### src/rtl/gesture_pkg.sv
// Shared types and sizing for the gesture pipeline.
// Image geometry defaults, coordinate/sum widths and the profiler state enum.
package gesture_pkg;

  localparam int IMG_W_DEF   = 160;
  localparam int IMG_H_DEF   = 120;
  localparam int MIN_PIX_DEF = 64;

  function automatic int cnt_w(input int w, input int h);
    return $clog2(w * h + 1);
  endfunction

  function automatic int sum_w(input int span, input int w, input int h);
    return $clog2((span - 1) * w * h + 1);
  endfunction

  localparam int X_W  = $clog2(IMG_W_DEF);
  localparam int Y_W  = $clog2(IMG_H_DEF);
  localparam int C_W  = cnt_w(IMG_W_DEF, IMG_H_DEF);
  localparam int SX_W = sum_w(IMG_W_DEF, IMG_W_DEF, IMG_H_DEF);
  localparam int SY_W = sum_w(IMG_H_DEF, IMG_W_DEF, IMG_H_DEF);

  typedef enum logic [1:0] {
    IDLE,
    ACCUM,
    DONE
  } state_t;

endpackage

### src/rtl/mask_profiler_if.sv
// Mask pixel stream in, per-frame profile out.
// master drives pixels and reads results; slave is the profiler.
interface mask_profiler_if
  import gesture_pkg::*;
#(
  parameter int XW  = X_W,
  parameter int YW  = Y_W,
  parameter int CW  = C_W,
  parameter int SXW = SX_W,
  parameter int SYW = SY_W
);

  logic           object_image;
  logic           pix_valid;
  logic           sof;
  logic [XW-1:0]  min_x;
  logic [XW-1:0]  max_x;
  logic [YW-1:0]  min_y;
  logic [YW-1:0]  max_y;
  logic [CW-1:0]  pix_count;
  logic [SXW-1:0] sum_x;
  logic [SYW-1:0] sum_y;
  logic           obj_present;
  logic           result_valid;
  logic           frame_err;

  modport master (
    output object_image, pix_valid, sof,
    input  min_x, max_x, min_y, max_y,
    input  pix_count, sum_x, sum_y,
    input  obj_present, result_valid, frame_err
  );

  modport slave (
    input  object_image, pix_valid, sof,
    output min_x, max_x, min_y, max_y,
    output pix_count, sum_x, sum_y,
    output obj_present, result_valid, frame_err
  );

endinterface

### src/rtl/raster_counter.sv
// Raster x/y position tracker for a pixel stream.
// x/y give the coordinate of the pixel on the inputs now; sof forces (0,0).
module raster_counter #(
  parameter int IMG_W = 160,
  parameter int IMG_H = 120,
  parameter int XW    = $clog2(IMG_W),
  parameter int YW    = $clog2(IMG_H)
) (
  input  logic          clk,
  input  logic          rst,
  input  logic          en,
  input  logic          clr,
  output logic [XW-1:0] x,
  output logic [YW-1:0] y,
  output logic          last
);

  logic [XW-1:0] xc;
  logic [YW-1:0] yc;
  logic          x_end;

  assign x     = clr ? '0 : xc;
  assign y     = clr ? '0 : yc;
  assign x_end = (x == XW'(IMG_W - 1));
  assign last  = x_end && (y == YW'(IMG_H - 1));

  // step to the next raster position on each accepted pixel
  always_ff @(posedge clk or negedge rst) begin
    if (!rst) begin
      xc <= '0;
      yc <= '0;
    end else if (en) begin
      if (x_end) begin
        xc <= '0;
        yc <= last ? '0 : y + YW'(1);
      end else begin
        xc <= x + XW'(1);
        yc <= y;
      end
    end
  end

endmodule

### src/rtl/mask_profiler.sv
// Reduces a 1-bit object mask frame to bounding box, count and sums.
// Accumulates on the fly; no frame storage.
module mask_profiler
  import gesture_pkg::*;
#(
  parameter int IMG_W   = IMG_W_DEF,
  parameter int IMG_H   = IMG_H_DEF,
  parameter int MIN_PIX = MIN_PIX_DEF
) (
  input logic           clk,
  input logic           rst,
  mask_profiler_if.slave bus
);

  localparam int XW  = $clog2(IMG_W);
  localparam int YW  = $clog2(IMG_H);
  localparam int CW  = cnt_w(IMG_W, IMG_H);
  localparam int SXW = sum_w(IMG_W, IMG_W, IMG_H);
  localparam int SYW = sum_w(IMG_H, IMG_W, IMG_H);

  typedef struct packed {
    logic [XW-1:0]  min_x;
    logic [XW-1:0]  max_x;
    logic [YW-1:0]  min_y;
    logic [YW-1:0]  max_y;
    logic [CW-1:0]  cnt;
    logic [SXW-1:0] sx;
    logic [SYW-1:0] sy;
  } acc_t;

  // empty box is min all-ones, max zero, so min>max means no object
  localparam acc_t ACC_EMPTY = {
    {XW{1'b1}}, {XW{1'b0}},
    {YW{1'b1}}, {YW{1'b0}},
    {(CW + SXW + SYW){1'b0}}
  };

  state_t        state;
  state_t        state_nx;
  logic          start;
  logic          take;
  logic          last;
  logic          done;
  logic          err;
  logic [XW-1:0] px;
  logic [YW-1:0] py;
  acc_t          acc;
  acc_t          base;
  acc_t          nxt;
  acc_t          res;
  logic          obj;
  logic          rv;
  logic          fe;

  assign start = bus.pix_valid & bus.sof;
  assign take  = start | (bus.pix_valid & (state == ACCUM));

  raster_counter #(
    .IMG_W (IMG_W),
    .IMG_H (IMG_H)
  ) u_raster (
    .clk  (clk),
    .rst  (rst),
    .en   (take),
    .clr  (bus.sof),
    .x    (px),
    .y    (py),
    .last (last)
  );

  // fold the current pixel into the running frame profile
  always_comb begin
    base = bus.sof ? ACC_EMPTY : acc;
    nxt  = base;
    if (bus.object_image) begin
      if (px < base.min_x) nxt.min_x = px;
      if (px > base.max_x) nxt.max_x = px;
      if (py < base.min_y) nxt.min_y = py;
      if (py > base.max_y) nxt.max_y = py;
      nxt.cnt = base.cnt + CW'(1);
      nxt.sx  = base.sx + SXW'(px);
      nxt.sy  = base.sy + SYW'(py);
    end
  end

  // running accumulators advance only on accepted pixels
  always_ff @(posedge clk or negedge rst) begin
    if (!rst) acc <= ACC_EMPTY;
    else if (take) acc <= nxt;
  end

  // frame state register
  always_ff @(posedge clk or negedge rst) begin
    if (!rst) state <= IDLE;
    else state <= state_nx;
  end

  // frame sequencing: start on sof, finish on last pixel, abort on early sof
  always_comb begin
    state_nx = state;
    done     = 1'b0;
    err      = 1'b0;
    unique case (state)
      IDLE: begin
        if (start) state_nx = ACCUM;
      end
      ACCUM: begin
        if (bus.pix_valid) begin
          if (bus.sof) begin
            err = 1'b1;
          end else if (last) begin
            done     = 1'b1;
            state_nx = DONE;
          end
        end
      end
      DONE: begin
        state_nx = start ? ACCUM : IDLE;
      end
      default: state_nx = IDLE;
    endcase
  end

  // publish results with the last pixel included
  always_ff @(posedge clk or negedge rst) begin
    if (!rst) begin
      res <= ACC_EMPTY;
      obj <= 1'b0;
      rv  <= 1'b0;
      fe  <= 1'b0;
    end else begin
      rv <= done;
      fe <= err;
      if (done) begin
        res <= nxt;
        obj <= (nxt.cnt >= CW'(MIN_PIX));
      end
    end
  end

  assign bus.min_x        = res.min_x;
  assign bus.max_x        = res.max_x;
  assign bus.min_y        = res.min_y;
  assign bus.max_y        = res.max_y;
  assign bus.pix_count    = res.cnt;
  assign bus.sum_x        = res.sx;
  assign bus.sum_y        = res.sy;
  assign bus.obj_present  = obj;
  assign bus.result_valid = rv;
  assign bus.frame_err    = fe;

endmodule

### src/flat_wrapper.sv
// flat-port wrapper written by rule: the top's interface ports become plain ports
module mask_profiler_flat import gesture_pkg::*;
#(
  parameter int IMG_W   = IMG_W_DEF,
  parameter int IMG_H   = IMG_H_DEF,
  parameter int MIN_PIX = MIN_PIX_DEF
)
  (clk, rst, bus_object_image, bus_pix_valid, bus_sof, bus_min_x, bus_max_x, bus_min_y, bus_max_y, bus_pix_count, bus_sum_x, bus_sum_y, bus_obj_present, bus_result_valid, bus_frame_err);
  mask_profiler_if bus_i ();
  input logic clk;
  input logic rst;
  input wire logic [$bits(bus_i.object_image)-1:0] bus_object_image;
  input wire logic [$bits(bus_i.pix_valid)-1:0] bus_pix_valid;
  input wire logic [$bits(bus_i.sof)-1:0] bus_sof;
  output wire logic [$bits(bus_i.min_x)-1:0] bus_min_x;
  output wire logic [$bits(bus_i.max_x)-1:0] bus_max_x;
  output wire logic [$bits(bus_i.min_y)-1:0] bus_min_y;
  output wire logic [$bits(bus_i.max_y)-1:0] bus_max_y;
  output wire logic [$bits(bus_i.pix_count)-1:0] bus_pix_count;
  output wire logic [$bits(bus_i.sum_x)-1:0] bus_sum_x;
  output wire logic [$bits(bus_i.sum_y)-1:0] bus_sum_y;
  output wire logic [$bits(bus_i.obj_present)-1:0] bus_obj_present;
  output wire logic [$bits(bus_i.result_valid)-1:0] bus_result_valid;
  output wire logic [$bits(bus_i.frame_err)-1:0] bus_frame_err;
  assign bus_i.object_image = bus_object_image;
  assign bus_i.pix_valid = bus_pix_valid;
  assign bus_i.sof = bus_sof;
  assign bus_min_x = bus_i.min_x;
  assign bus_max_x = bus_i.max_x;
  assign bus_min_y = bus_i.min_y;
  assign bus_max_y = bus_i.max_y;
  assign bus_pix_count = bus_i.pix_count;
  assign bus_sum_x = bus_i.sum_x;
  assign bus_sum_y = bus_i.sum_y;
  assign bus_obj_present = bus_i.obj_present;
  assign bus_result_valid = bus_i.result_valid;
  assign bus_frame_err = bus_i.frame_err;
  mask_profiler #(.IMG_W(IMG_W), .IMG_H(IMG_H), .MIN_PIX(MIN_PIX)) u_core (.clk(clk), .rst(rst), .bus(bus_i));
endmodule
### config.mk
export PLATFORM = asap7
export DESIGN_NAME = mask_profiler_flat
export DESIGN_NICKNAME = d
export VERILOG_FILES = /design/src/rtl/gesture_pkg.sv /design/src/rtl/mask_profiler_if.sv /design/src/rtl/raster_counter.sv /design/src/rtl/mask_profiler.sv /design/src/flat_wrapper.sv
export SDC_FILE = /design/constraint.sdc
export NUM_CORES = 1
export LEC_CHECK = 0
export ABC_AREA = 1
export BUFFER_PORTS_ARGS = -buffer_cell BUFx2_ASAP7_75t_R
export CORE_ASPECT_RATIO = 1.75
export CORE_MARGIN = 1.2
export CORE_UTILIZATION = 30
export CORNER = TC
export CTS_BUF_LIST = BUFx8_ASAP7_75t_R
export DETAILED_ROUTE_END_ITERATION = 10
export PLACE_DENSITY = 0.59
export SLEW_MARGIN = 15
export SYNTH_ARGS = -nofsm -noshare
export SYNTH_HDL_FRONTEND = slang
export SYNTH_HIERARCHICAL = 1
export SYNTH_MINIMUM_KEEP_SIZE = 0
export SYNTH_SLANG_ARGS = --single-unit
### constraint.sdc
# times in ps, capacitances in fF
create_clock -name clk -period 448 [get_ports clk]
set_input_delay 0 -clock clk [delete_from_list [all_inputs] [get_ports clk]]
set_output_delay 0 -clock clk [all_outputs]
set_load 2 [all_outputs]
==> flow_summary.ini, run 1 <==
[final_layout]
n_antenna_cell = 0
final_layout_size_suffix_gt1_share_pct = 19.83
design_area_um2 = 224.7
num-nets-final = 1825
area_delta_synth_final_pct = 13.87
utilization_pct = 34.43

[critical_path]
cp_max_fo = 6
cell_by_cell_listing_of_the_critical_path = NOR2x2 > INVx1 > OR3x1 > NAND2x1 > NOR2x1 > AND2x2 > NAND2x1 > AOI21x1 > XNOR2x1 > NAND2x1 > OA21x2
worst_setup_path_category = flip-flop to flip-flop
timing.critical_path.max_delay_family = simple AND/OR/NAND/NOR gates
crit_path_top_delay_cell = DFFASRHQNx1
cell_repeated_most_along_the_worst_path = NAND2x1
crit_path_max_incr_delay_ps = 71
worst_setup_path_end_kind = flip-flop
timing.critical_path.buf_inv = 1
worst-endpoint-arrival_ps = 459
worst_setup_path_start_kind = flip-flop
worstPathRequired_ps = 499

[drt]
dr.pass1.iters = 4
avgViaCountPerCell = 6.337
wire_per_inst_um = 2.086
drc = 0
routed_wirelength_um = 4342
drt_iter0_markers = 159
ant_nets = 0
routed-via-count = 13190

[global_routing]
global_route.usage.total_pct = 6.791
first_pass_grt_wire_length_um = 6829
maximum_number_of_pins_on_one_net_before_global_route_repair = 70
number_of_global_route_vias_before_repair = 12570
globalRouteOverflowTotal = 0

[placed_design]
port_buf_inserts = 96
place.detailed.hpwl_um = 3318
placement.setup.worst_slack_ps = 39.07
globalplace.congestion = 0.5427
place_area_um2 = 218.8

[sta]
fin_setup_tns_ps = 0
period_needed_ps = 408.7
layout_worst_path_cycle_share_pct = 91.23
max_slew_margin_pct = 35.03
maxClockFrequency_mhz = 2447
worst_case_setup_margin_in_the_final_layout_ps = 39.31
drv_slew = 0
setup-violations-final = 0
worst_slew_pin_slew_ps = 207.9
final-hold-violation-count = 0
setup_repair_after_global_routing_missed_its_margin = false
finClkSkew_ps = 6.134

[yosys]
syn_inst = 1518
ys_ff_latch = 198
post-synth-top-area-fraction_pct = 38.04
synth_sequential_area_ratio_pct = 38.04
synth_flop_cell = DFFASRHQNx1
syn_area_per_cell_um2 = 0.1300
async_reset_ff_share_pct = 100.0
synth_top_cell_by_area = DFFASRHQNx1
synth_area_leaders = DFFASRHQNx1 (38%), NOR2x1 (12%), AOI21x1 (9.0%)
synth-warning-count = 34
yosysUniqueCellTypes = 41
mappedNetlistArea_um2 = 197.3

[clock_tree]
cts_max_level = 4
max-clock-path-buffers = 2
cts-buffers-inserted = 17
postCtsSetupRepairBufs = 0
clk_latency_ps = 71
cts_tree = built
postCtsHoldBufs = 10
cts_sinks = 198
clk_pin_slew_ps = 21
cts_root_buf = BUFx8

[run]
max_cap_viol_count = 0

[floorplanning]
dieHeight_um = 36.32
die_width_um = 21.79
placementRows = 125
num_io_pins = 97
initial_core_util_pct = 30.24
core_area_um2 = 652.5
dieArea_um2 = 791.3

[worst_hold_path]
holdCritPathClass = primary input to async pin

[power]
p_total_mw = 1.212
irDropWorstVdd_v = 0.002098
power.static_leakage_nw = 163.5
powerDensity_nw_per_um2 = 5395

[outcome]
result_of_the_run = complete, no violations
-- stage by stage --
stage	cells	hold WS [ps]
global route	2081	4.747
CTS	2081	1.116
global placement	2039	10.49
finish	2081	2.068
detailed placement	2039	9.281
floorplan	1714	-26.67
-- flip-flops by register name, summed over array words and instances, names as in the netlist --
register	cells
u_core/acc	89
u_core/bus.frame_err	1
u_core/bus.max_x	8
u_core/bus.max_y	7
u_core/bus.min_x	8
u_core/bus.min_y	7
u_core/bus.obj_present	1
u_core/bus.pix_count	15
u_core/bus.result_valid	1
u_core/bus.sum_x	22
u_core/bus.sum_y	22
u_core/state	2
u_core/u_raster/xc	8
u_core/u_raster/yc	7
-- routing by layer --
| metal | GRT usage [%] | up-vias | wire length (um) |
|---|---|---|---|
| M4 | 1.717 | 67 | 244 |
| M5 | 1.505 | 0 | 78 |
| M3 | 15.75 | 407 | 2456 |
| M7 | 0 | - | 0 |
| M1 | - | 5118 | - |
| M2 | 13.63 | 7595 | 1563 |
| M6 | 0 | 0 | 0 |
-- layout make-up --
class	count	area [um2]
inverter	249	11.11
tap	250	7.290
sequential	198	75.06
multi-input combinational	996	104.3
timing repair buffer	158	13.18
clock inverter	12	1.560
tie	198	8.661
clock buffer	20	3.499
fill	3235	427.8
-- cell families after synthesis --
logic type               Yosys count  share of synthesized area, %
AND/OR/NAND/NOR                  561                         26.92
AO/OA/AOI/OAI                    363                         20.08
buffers and inverters            322                         9.045
flip-flops                       198                         38.04
XOR/XNOR                          66                         5.395
adder cells (fa/ha/maj)            6                        0.4730
other                              2                       0.04434
-- worst register-to-register path, delay by kind of cell (launching register included) --
kind,cells,stage delay (ps)
compound gates,2,51
xor+xnor,1,37
buf+inv,1,39
simple gates,7,190
flops,1,71
-- worst paths after layout --
path / from / to / slack [ps] / cells after the start
setup / recovery: u_core/u_raster/xc[7] / u_core/bus.sum_x[8] / 39 / 11
hold / removal: rst / u_core/bus.max_y[4] / 2 / 5
setup reg to reg: u_core/u_raster/xc[7] / u_core/bus.sum_x[8] / 39 / 11
hold reg to reg: u_core/acc[20] / u_core/acc[20] / 57 / 1
max in group asynchronous: rst / u_core/acc[86] / 326 / 5
min in group clk: bus_pix_valid / u_core/state[0] / 15 / 5
-- synthesized netlist by cell type, types with 6 or more instances --
cell / count
NOR3x1: 6
XOR2x2: 54
AND2x2: 61
AO21x1: 94
XNOR2x2: 8
NAND3x1: 24
OR3x1: 14
NOR2x2: 10
AND4x1: 10
INVx1: 243
OA21x2: 10
BUFx3: 8
NOR2x1: 278
OAI21x1: 97
DFFASRHQNx1: 198
AND3x1: 41
AOI21x1: 152
NAND2x1: 102
BUFx2: 54
-- cells in the final DEF (no fill, tap or decap), types with 3 or more instances in the layout --
master,n
NOR2x1,278
INVx1,241
DFFASRHQNx1,198
TIEHIx1,198
AOI21x1,152
BUFx2,103
NAND2x1,102
OAI21x1,97
AO21x1,94
AND2x2,61
XOR2x2,54
BUFx3,43
AND3x1,41
NAND3x1,24
BUFx8,21
OR3x1,14
AND4x1,10
OA21x2,10
NOR2x2,10
INVx2,8
XNOR2x2,8
BUFx6f,7
NOR3x1,6
OR2x2,5
NAND2x2,5
MAJx2,4
INVx4,3
NAND3x2,3
OA22x2,3
BUFx10,3
XOR2x1,3
-- where the power goes --
group	internal (mW)	switching, mW
Combinational	0.140	0.248
Clock	0.165	0.205
Sequential	0.420	0.0347
Note: power is estimated with default switching activity, not from simulation.
==> run 2, diff against run 1 <==
--- a/config.mk
+++ b/config.mk
@@ -9,11 +9,11 @@
 export BUFFER_PORTS_ARGS = -buffer_cell BUFx2_ASAP7_75t_R
 export CORE_ASPECT_RATIO = 1.75
 export CORE_MARGIN = 1.2
-export CORE_UTILIZATION = 30
+export CORE_UTILIZATION = 63
 export CORNER = TC
 export CTS_BUF_LIST = BUFx8_ASAP7_75t_R
 export DETAILED_ROUTE_END_ITERATION = 10
-export PLACE_DENSITY = 0.59
+export PLACE_DENSITY_LB_ADDON = 0.1
 export SLEW_MARGIN = 15
 export SYNTH_ARGS = -nofsm -noshare
 export SYNTH_HDL_FRONTEND = slang
==> flow_summary.ini, run 2 (same netlist as run 1, synthesis figures left out) <==
[drt]
dr.pass1.iters = 4
ant_nets = 0
drt_iter0_markers = 263
avgViaCountPerCell = 6.643
routed-via-count = 13270
routed_wirelength_um = 3821
drc = 0
wire_per_inst_um = 1.913

[placed_design]
place.detailed.hpwl_um = 2879
placement.setup.worst_slack_ps = 44.93
port_buf_inserts = 96
globalplace.congestion = 0.5559
place_area_um2 = 215.8
place.detailed.instances = 1954

[power]
pwr-share-clk_pct = 28.2
swShare_pct = 40.32
power.static_leakage_nw = 161.6
netSwitchingPower_mw = 0.4729
powerDensity_nw_per_um2 = 5312
p_seq_share_pct = 38.7
p_comb_share_pct = 33.0
irDropWorstVdd_v = 0.002565
p_int_mw = 0.6999

[sta]
layout_worst_path_cycle_share_pct = 89.90
period_needed_ps = 402.8
hold_slack_ps = 9.392
worst_slew_pin_slew_ps = 153.8
max_slew_margin_pct = 51.93
final-hold-violation-count = 0
fin_setup_tns_ps = 0
setup_repair_after_global_routing_missed_its_margin = false
maxClockFrequency_mhz = 2483
worst_case_setup_margin_in_the_final_layout_ps = 45.25
setup-violations-final = 0
drv_slew = 0
finClkSkew_ps = 5.536

[final_layout]
largest_register_ffs = 89
area_delta_synth_final_pct = 11.91
final_layout_size_suffix_gt1_share_pct = 19.45
design_area_um2 = 220.8
layout.cells.most_common_list = NOR2x1 (278), INVx1 (243), DFFASRHQNx1 (198), TIEHIx1 (198), AOI21x1 (152)
post_layout_nonfiller_instances = 1997
num-nets-final = 1819
n_antenna_cell = 0
max_flop_register = u_core/acc
layout_commonest_cell = NOR2x1

[critical_path]
cp_max_fo = 6
worst_setup_path_start_kind = flip-flop
worst_r2r_endpoint = u_core/acc[30]
worst-endpoint-arrival_ps = 450
cells_on_worst_reg2reg_path = 11
worst_setup_path_end_kind = flip-flop
worstPathRequired_ps = 496
worst_setup_path_category = flip-flop to flip-flop
rrSetupSlack_ps = 45
regToRegStartpoint = u_core/u_raster/xc[7]

[clock_tree]
cts_sinks = 198
postCtsSetupRepairBufs = 0
cts_tree = built
cts-buffers-inserted = 17
cts_max_level = 4
cts_root_buf = BUFx8
max-clock-path-buffers = 2
clk_pin_slew_ps = 20
postCtsHoldBufs = 11
clk_latency_ps = 68

[floorplanning]
placementRows = 86
dieHeight_um = 25.81
dieArea_um2 = 407.2
core_area_um2 = 308.5
num_io_pins = 97
initial_core_util_pct = 63.96
die_width_um = 15.78

[global_routing]
maximum_number_of_pins_on_one_net_before_global_route_repair = 64
number_of_global_route_vias_before_repair = 12660
global_route.usage.total_pct = 11.68
first_pass_grt_wire_length_um = 6162
globalRouteOverflowTotal = 0

[worst_hold_path]
hold-path-endpoint = u_core/u_raster/xc[2]
timing.hold.worst.start = bus_sof
min_path_cells = 4
holdCritPathClass = primary input to flip-flop

[run]
max_cap_viol_count = 0

[outcome]
result_of_the_run = complete, no violations
-- run 2: changes by cell type in the layout (fill, tap and decap cells not counted), sizes merged --
cell,delta
INV,+5
CKINVDC,-2
BUF,-9
-- run 2: how the worst max path moves through the flow --
stage,from,to,slack (ps),cells past startpoint
floorplan,u_core/u_raster/xc[1],u_core/bus.max_x[0],61,13
global placement,bus_sof,u_core/acc[30],53,12
detailed placement,bus_sof,u_core/bus.max_x[7],45,12
CTS,u_core/u_raster/xc[7],u_core/acc[30],48,11
global route,u_core/u_raster/xc[7],u_core/acc[30],34,11
finish,u_core/u_raster/xc[7],u_core/acc[30],45,11
-- run 2: power groups by stage --
stage | registers [mW] | clock network, mW | logic [mW]
after floorplan | 0.460 | 0 | 0.340
after global placement | 0.464 | 0 | 0.378
after detailed placement | 0.464 | 0 | 0.383
after CTS | 0.455 | 0.334 | 0.387
after global routing | 0.457 | 0.348 | 0.406
final | 0.454 | 0.331 | 0.387
-- run 2: layout make-up --
class,instances,area (um2)
multi-input combinational,996,104.3
fill,1732,87.66
sequential,198,75.06
timing repair buffer,152,12.58
inverter,249,11.11
tie,198,8.661
tap,172,5.016
clock buffer,17,2.974
clock inverter,15,1.094
-- run 2: metrics by stage --
step                util (%)  total power [mW]
detailed placement     69.97            0.8476
floorplan                  -            0.8003
CTS                    71.58             1.175
finish                 71.58             1.173
global placement       69.97            0.8424
global route           71.58             1.211
-- run 2: worst max-delay path: stages (launching register included) --
cell,delay [ps]
DFFASRHQNx1,71
NOR2x2,32
INVx1,34
OR3x1,49
NAND2x1,24
NOR2x1,18
AND2x2,23
NAND2x1,21
AOI21x1,26
XNOR2x1,38
NAND2x1,15
OA21x2,27
-- run 2: metal layers --
layer | vias to the layer above | GRT usage, % | wire [um]
M1 | 5107 | - | -
M2 | 7501 | 23.01 | 1205
M3 | 582 | 28.26 | 2252
M4 | 77 | 2.271 | 287
M5 | 0 | 2.480 | 75
M6 | 0 | 0 | 0
M7 | - | 0 | 0
==> run 3, diff against run 2 <==
--- a/config.mk
+++ b/config.mk
@@ -9,7 +9,7 @@
 export BUFFER_PORTS_ARGS = -buffer_cell BUFx2_ASAP7_75t_R
 export CORE_ASPECT_RATIO = 1.75
 export CORE_MARGIN = 1.2
-export CORE_UTILIZATION = 63
+export CORE_UTILIZATION = 57
 export CORNER = TC
 export CTS_BUF_LIST = BUFx8_ASAP7_75t_R
 export DETAILED_ROUTE_END_ITERATION = 10
@@ -17,6 +17,4 @@
 export SLEW_MARGIN = 15
 export SYNTH_ARGS = -nofsm -noshare
 export SYNTH_HDL_FRONTEND = slang
-export SYNTH_HIERARCHICAL = 1
-export SYNTH_MINIMUM_KEEP_SIZE = 0
 export SYNTH_SLANG_ARGS = --single-unit
==> constraint.sdc (replaced) <==
# times in ps, capacitances in fF
create_clock -name clk -period 340 [get_ports clk]
set_input_delay 0 -clock clk [delete_from_list [all_inputs] [get_ports clk]]
set_output_delay 0 -clock clk [all_outputs]
set_load 2 [all_outputs]
==> flow_summary.ini, run 3 <==
[sta]
drv_slew = 0
worst_slew_pin_slew_ps = 173.3
final-hold-violation-count = 0
period_needed_ps = 334.2
setup_repair_after_global_routing_missed_its_margin = true
layout_worst_path_cycle_share_pct = 98.31
setup-violations-final = 0
max_slew_margin_pct = 45.86
finClkSkew_ps = 6.767
worst_case_setup_margin_in_the_final_layout_ps = 5.760
maxClockFrequency_mhz = 2992

[yosys]
syn_inst = 1531
synth-warning-count = 1
yosysUniqueCellTypes = 41
mappedNetlistArea_um2 = 199.1
synth_flop_cell = DFFASRHQNx1
synth_top_cell_by_area = DFFASRHQNx1
ys_ff_latch = 198
synth.most_common_cell = INVx1
syn_area_per_cell_um2 = 0.1300
post-synth-top-area-fraction_pct = 37.70
post_synth_most_frequent_cells = INVx1 (241), DFFASRHQNx1 (198), AOI21x1 (182), NOR2x1 (135), AND3x1 (128)
synth_area_leaders = DFFASRHQNx1 (38%), AOI21x1 (11%), NOR2x1 (5.9%)
synth_sequential_area_ratio_pct = 37.70
async_reset_ff_share_pct = 100.0

[critical_path]
crit_path_top_delay_cell = DFFASRHQNx1
cell_repeated_most_along_the_worst_path = AO21x1
cells_on_worst_reg2reg_path = 9
worst_setup_path_end_kind = flip-flop
cell_by_cell_listing_of_the_critical_path = NOR2x2 > BUFx4f > XOR2x2 > AO21x1 > NOR3x1 > AO21x1 > OR2x2 > OAI21x1 > AOI21x1
worst_r2r_endpoint = u_core.acc[79]
timing.critical_path.max_delay_family = compound AO/OA/AOI/OAI gates
cp_max_fo = 8
worst_setup_path_start_kind = flip-flop
regToRegStartpoint = u_core.u_raster.xc[7]
worst-endpoint-arrival_ps = 381
crit_path_max_incr_delay_ps = 71
worstPathRequired_ps = 387
rrSetupSlack_ps = 6
worst_setup_path_category = flip-flop to flip-flop
crit_path_start = u_core.u_raster.xc[7]
timing.critical_path.buf_inv = 1

[final_layout]
post_layout_nonfiller_instances = 2134
n_antenna_cell = 0
largest_register_ffs = 89
layout.cells.most_common_list = INVx1 (239), DFFASRHQNx1 (198), TIEHIx1 (198)
max_flop_register = u_core.acc
layout_commonest_cell = INVx1
design_area_um2 = 235.9
area_delta_synth_final_pct = 18.47
num-nets-final = 1944
final_layout_size_suffix_gt1_share_pct = 28.02

[placed_design]
place.detailed.instances = 2083
globalplace.congestion = 0.5951
place_area_um2 = 228.8
place.detailed.hpwl_um = 3236
port_buf_inserts = 96
placement.setup.worst_slack_ps = -7.368

[global_routing]
maximum_number_of_pins_on_one_net_before_global_route_repair = 80
first_pass_grt_wire_length_um = 6897
global_route.usage.total_pct = 12.03
globalRouteOverflowTotal = 0
number_of_global_route_vias_before_repair = 13640

[clock_tree]
cts_root_buf = BUFx8
cts_tree = built
clk_latency_ps = 70
cts-buffers-inserted = 17
cts_sinks = 198
clk_pin_slew_ps = 20
max-clock-path-buffers = 2
cts_max_level = 4

[power]
powerDensity_nw_per_um2 = 6701
irDropWorstVdd_v = 0.003512
power.static_leakage_nw = 201.3
p_total_mw = 1.581

[floorplanning]
num_io_pins = 97
die_width_um = 16.53
placementRows = 91
dieHeight_um = 27.12
initial_core_util_pct = 57.72
core_area_um2 = 345.0
dieArea_um2 = 448.3

[drt]
drt_iter0_markers = 349
dr.pass1.iters = 4
routed_wirelength_um = 4332
ant_nets = 0
drc = 0
avgViaCountPerCell = 6.717
routed-via-count = 14330
wire_per_inst_um = 2.030

[worst_hold_path]
holdCritPathClass = primary input to async pin

[run]
max_cap_viol_count = 0

[outcome]
result_of_the_run = complete, no violations
run 3: changes by cell type after synthesis, moves of 23 or more:
cell	previous run	this run
AOI21x1	152	182
AND3x1	41	128
NOR2x1	278	135
OAI21x1	97	74
AND2x2	61	125
AO21x1	94	55
run 3: cells by family (layout without fill, tap and decap cells):
kind of cell | count (synthesis) | in the layout | share of synthesized area [%]
AOI/OAI and AO/OA | 359 | 359 | 20.35
xor gates and xnor gates | 65 | 65 | 5.258
adders and majority gates | 1 | 1 | 0.06591
buffers and inverters | 316 | 540 | 8.839
DFF | 198 | 198 | 37.70
other | 1 | 198 | 0.02197
and+or+nand+nor | 591 | 591 | 27.77
run 3: per-layer routing:
layer	share of wire, %	global-route usage [%]	routed length (um)
M2	31	23.79	1350
M3	59	28.99	2541
M4	7.6	2.056	331
M5	2.5	2.730	109
M6	0	0	0
M7	0	0	0
run 3: per-stage QoR:
stage / hold WS, ps / setup TNS (ps) / utilization [%]
CTS: 0.6618 / 0 / 68.06
floorplan: -26.67 / 0 / -
detailed placement: 11.78 / -52.58 / 66.32
global placement: 12.25 / -5.308 / 66.32
finish: 10.72 / 0 / 68.38
global route: 8.863 / -11.51 / 68.38
run 3: what timing repair did:
item / 4_1_cts / 5_1_grt
pin swaps: 4 / 9
setup buffers: 2 / 9
hold endpoints to repair: 79 / 0
hold buffers: 8 / 0
endpoints found under the setup margin: 2 / 59
run 3: power breakdown:
part | internal [mW] | switching, mW
registers | 0.607 | 0.0479
clock network | 0.209 | 0.261
logic | 0.188 | 0.267
total | 1.00 | 0.576
run 3: worst max-delay path by stage:
stage,depth (start not counted),slack [ps],endpoint
6_report,9,6,u_core.acc[79]
5_1_grt,11,-4,u_core.acc[12]
4_1_cts,9,0.8,u_core.acc[33]
3_5_place_dp,11,-7,u_core.acc[33]
3_3_place_gp,12,-2,u_core.bus.sum_y[17]
2_1_floorplan,10,3,u_core.bus.min_x[7]
run 3: layout make-up:
type / count / area [um2]
Sequential cell: 198 / 75.06
Fill cell: 2024 / 109.1
Clock buffer: 19 / 3.324
Tap cell: 182 / 5.307
Clock inverter: 13 / 1.779
Multi-Input combinational cell: 1016 / 107.0
Timing Repair Buffer: 265 / 23.94
Tie cell: 198 / 8.661
Inverter: 243 / 10.76
run 3: worst reg2reg max path: stages, from the launching register on:
cell and delay, ps:
DFFASRHQNx1 71, NOR2x2 21, BUFx4f 29, XOR2x2 32, AO21x1 30, NOR3x1 20
AO21x1 29, OR2x2 42, OAI21x1 24, AOI21x1 16
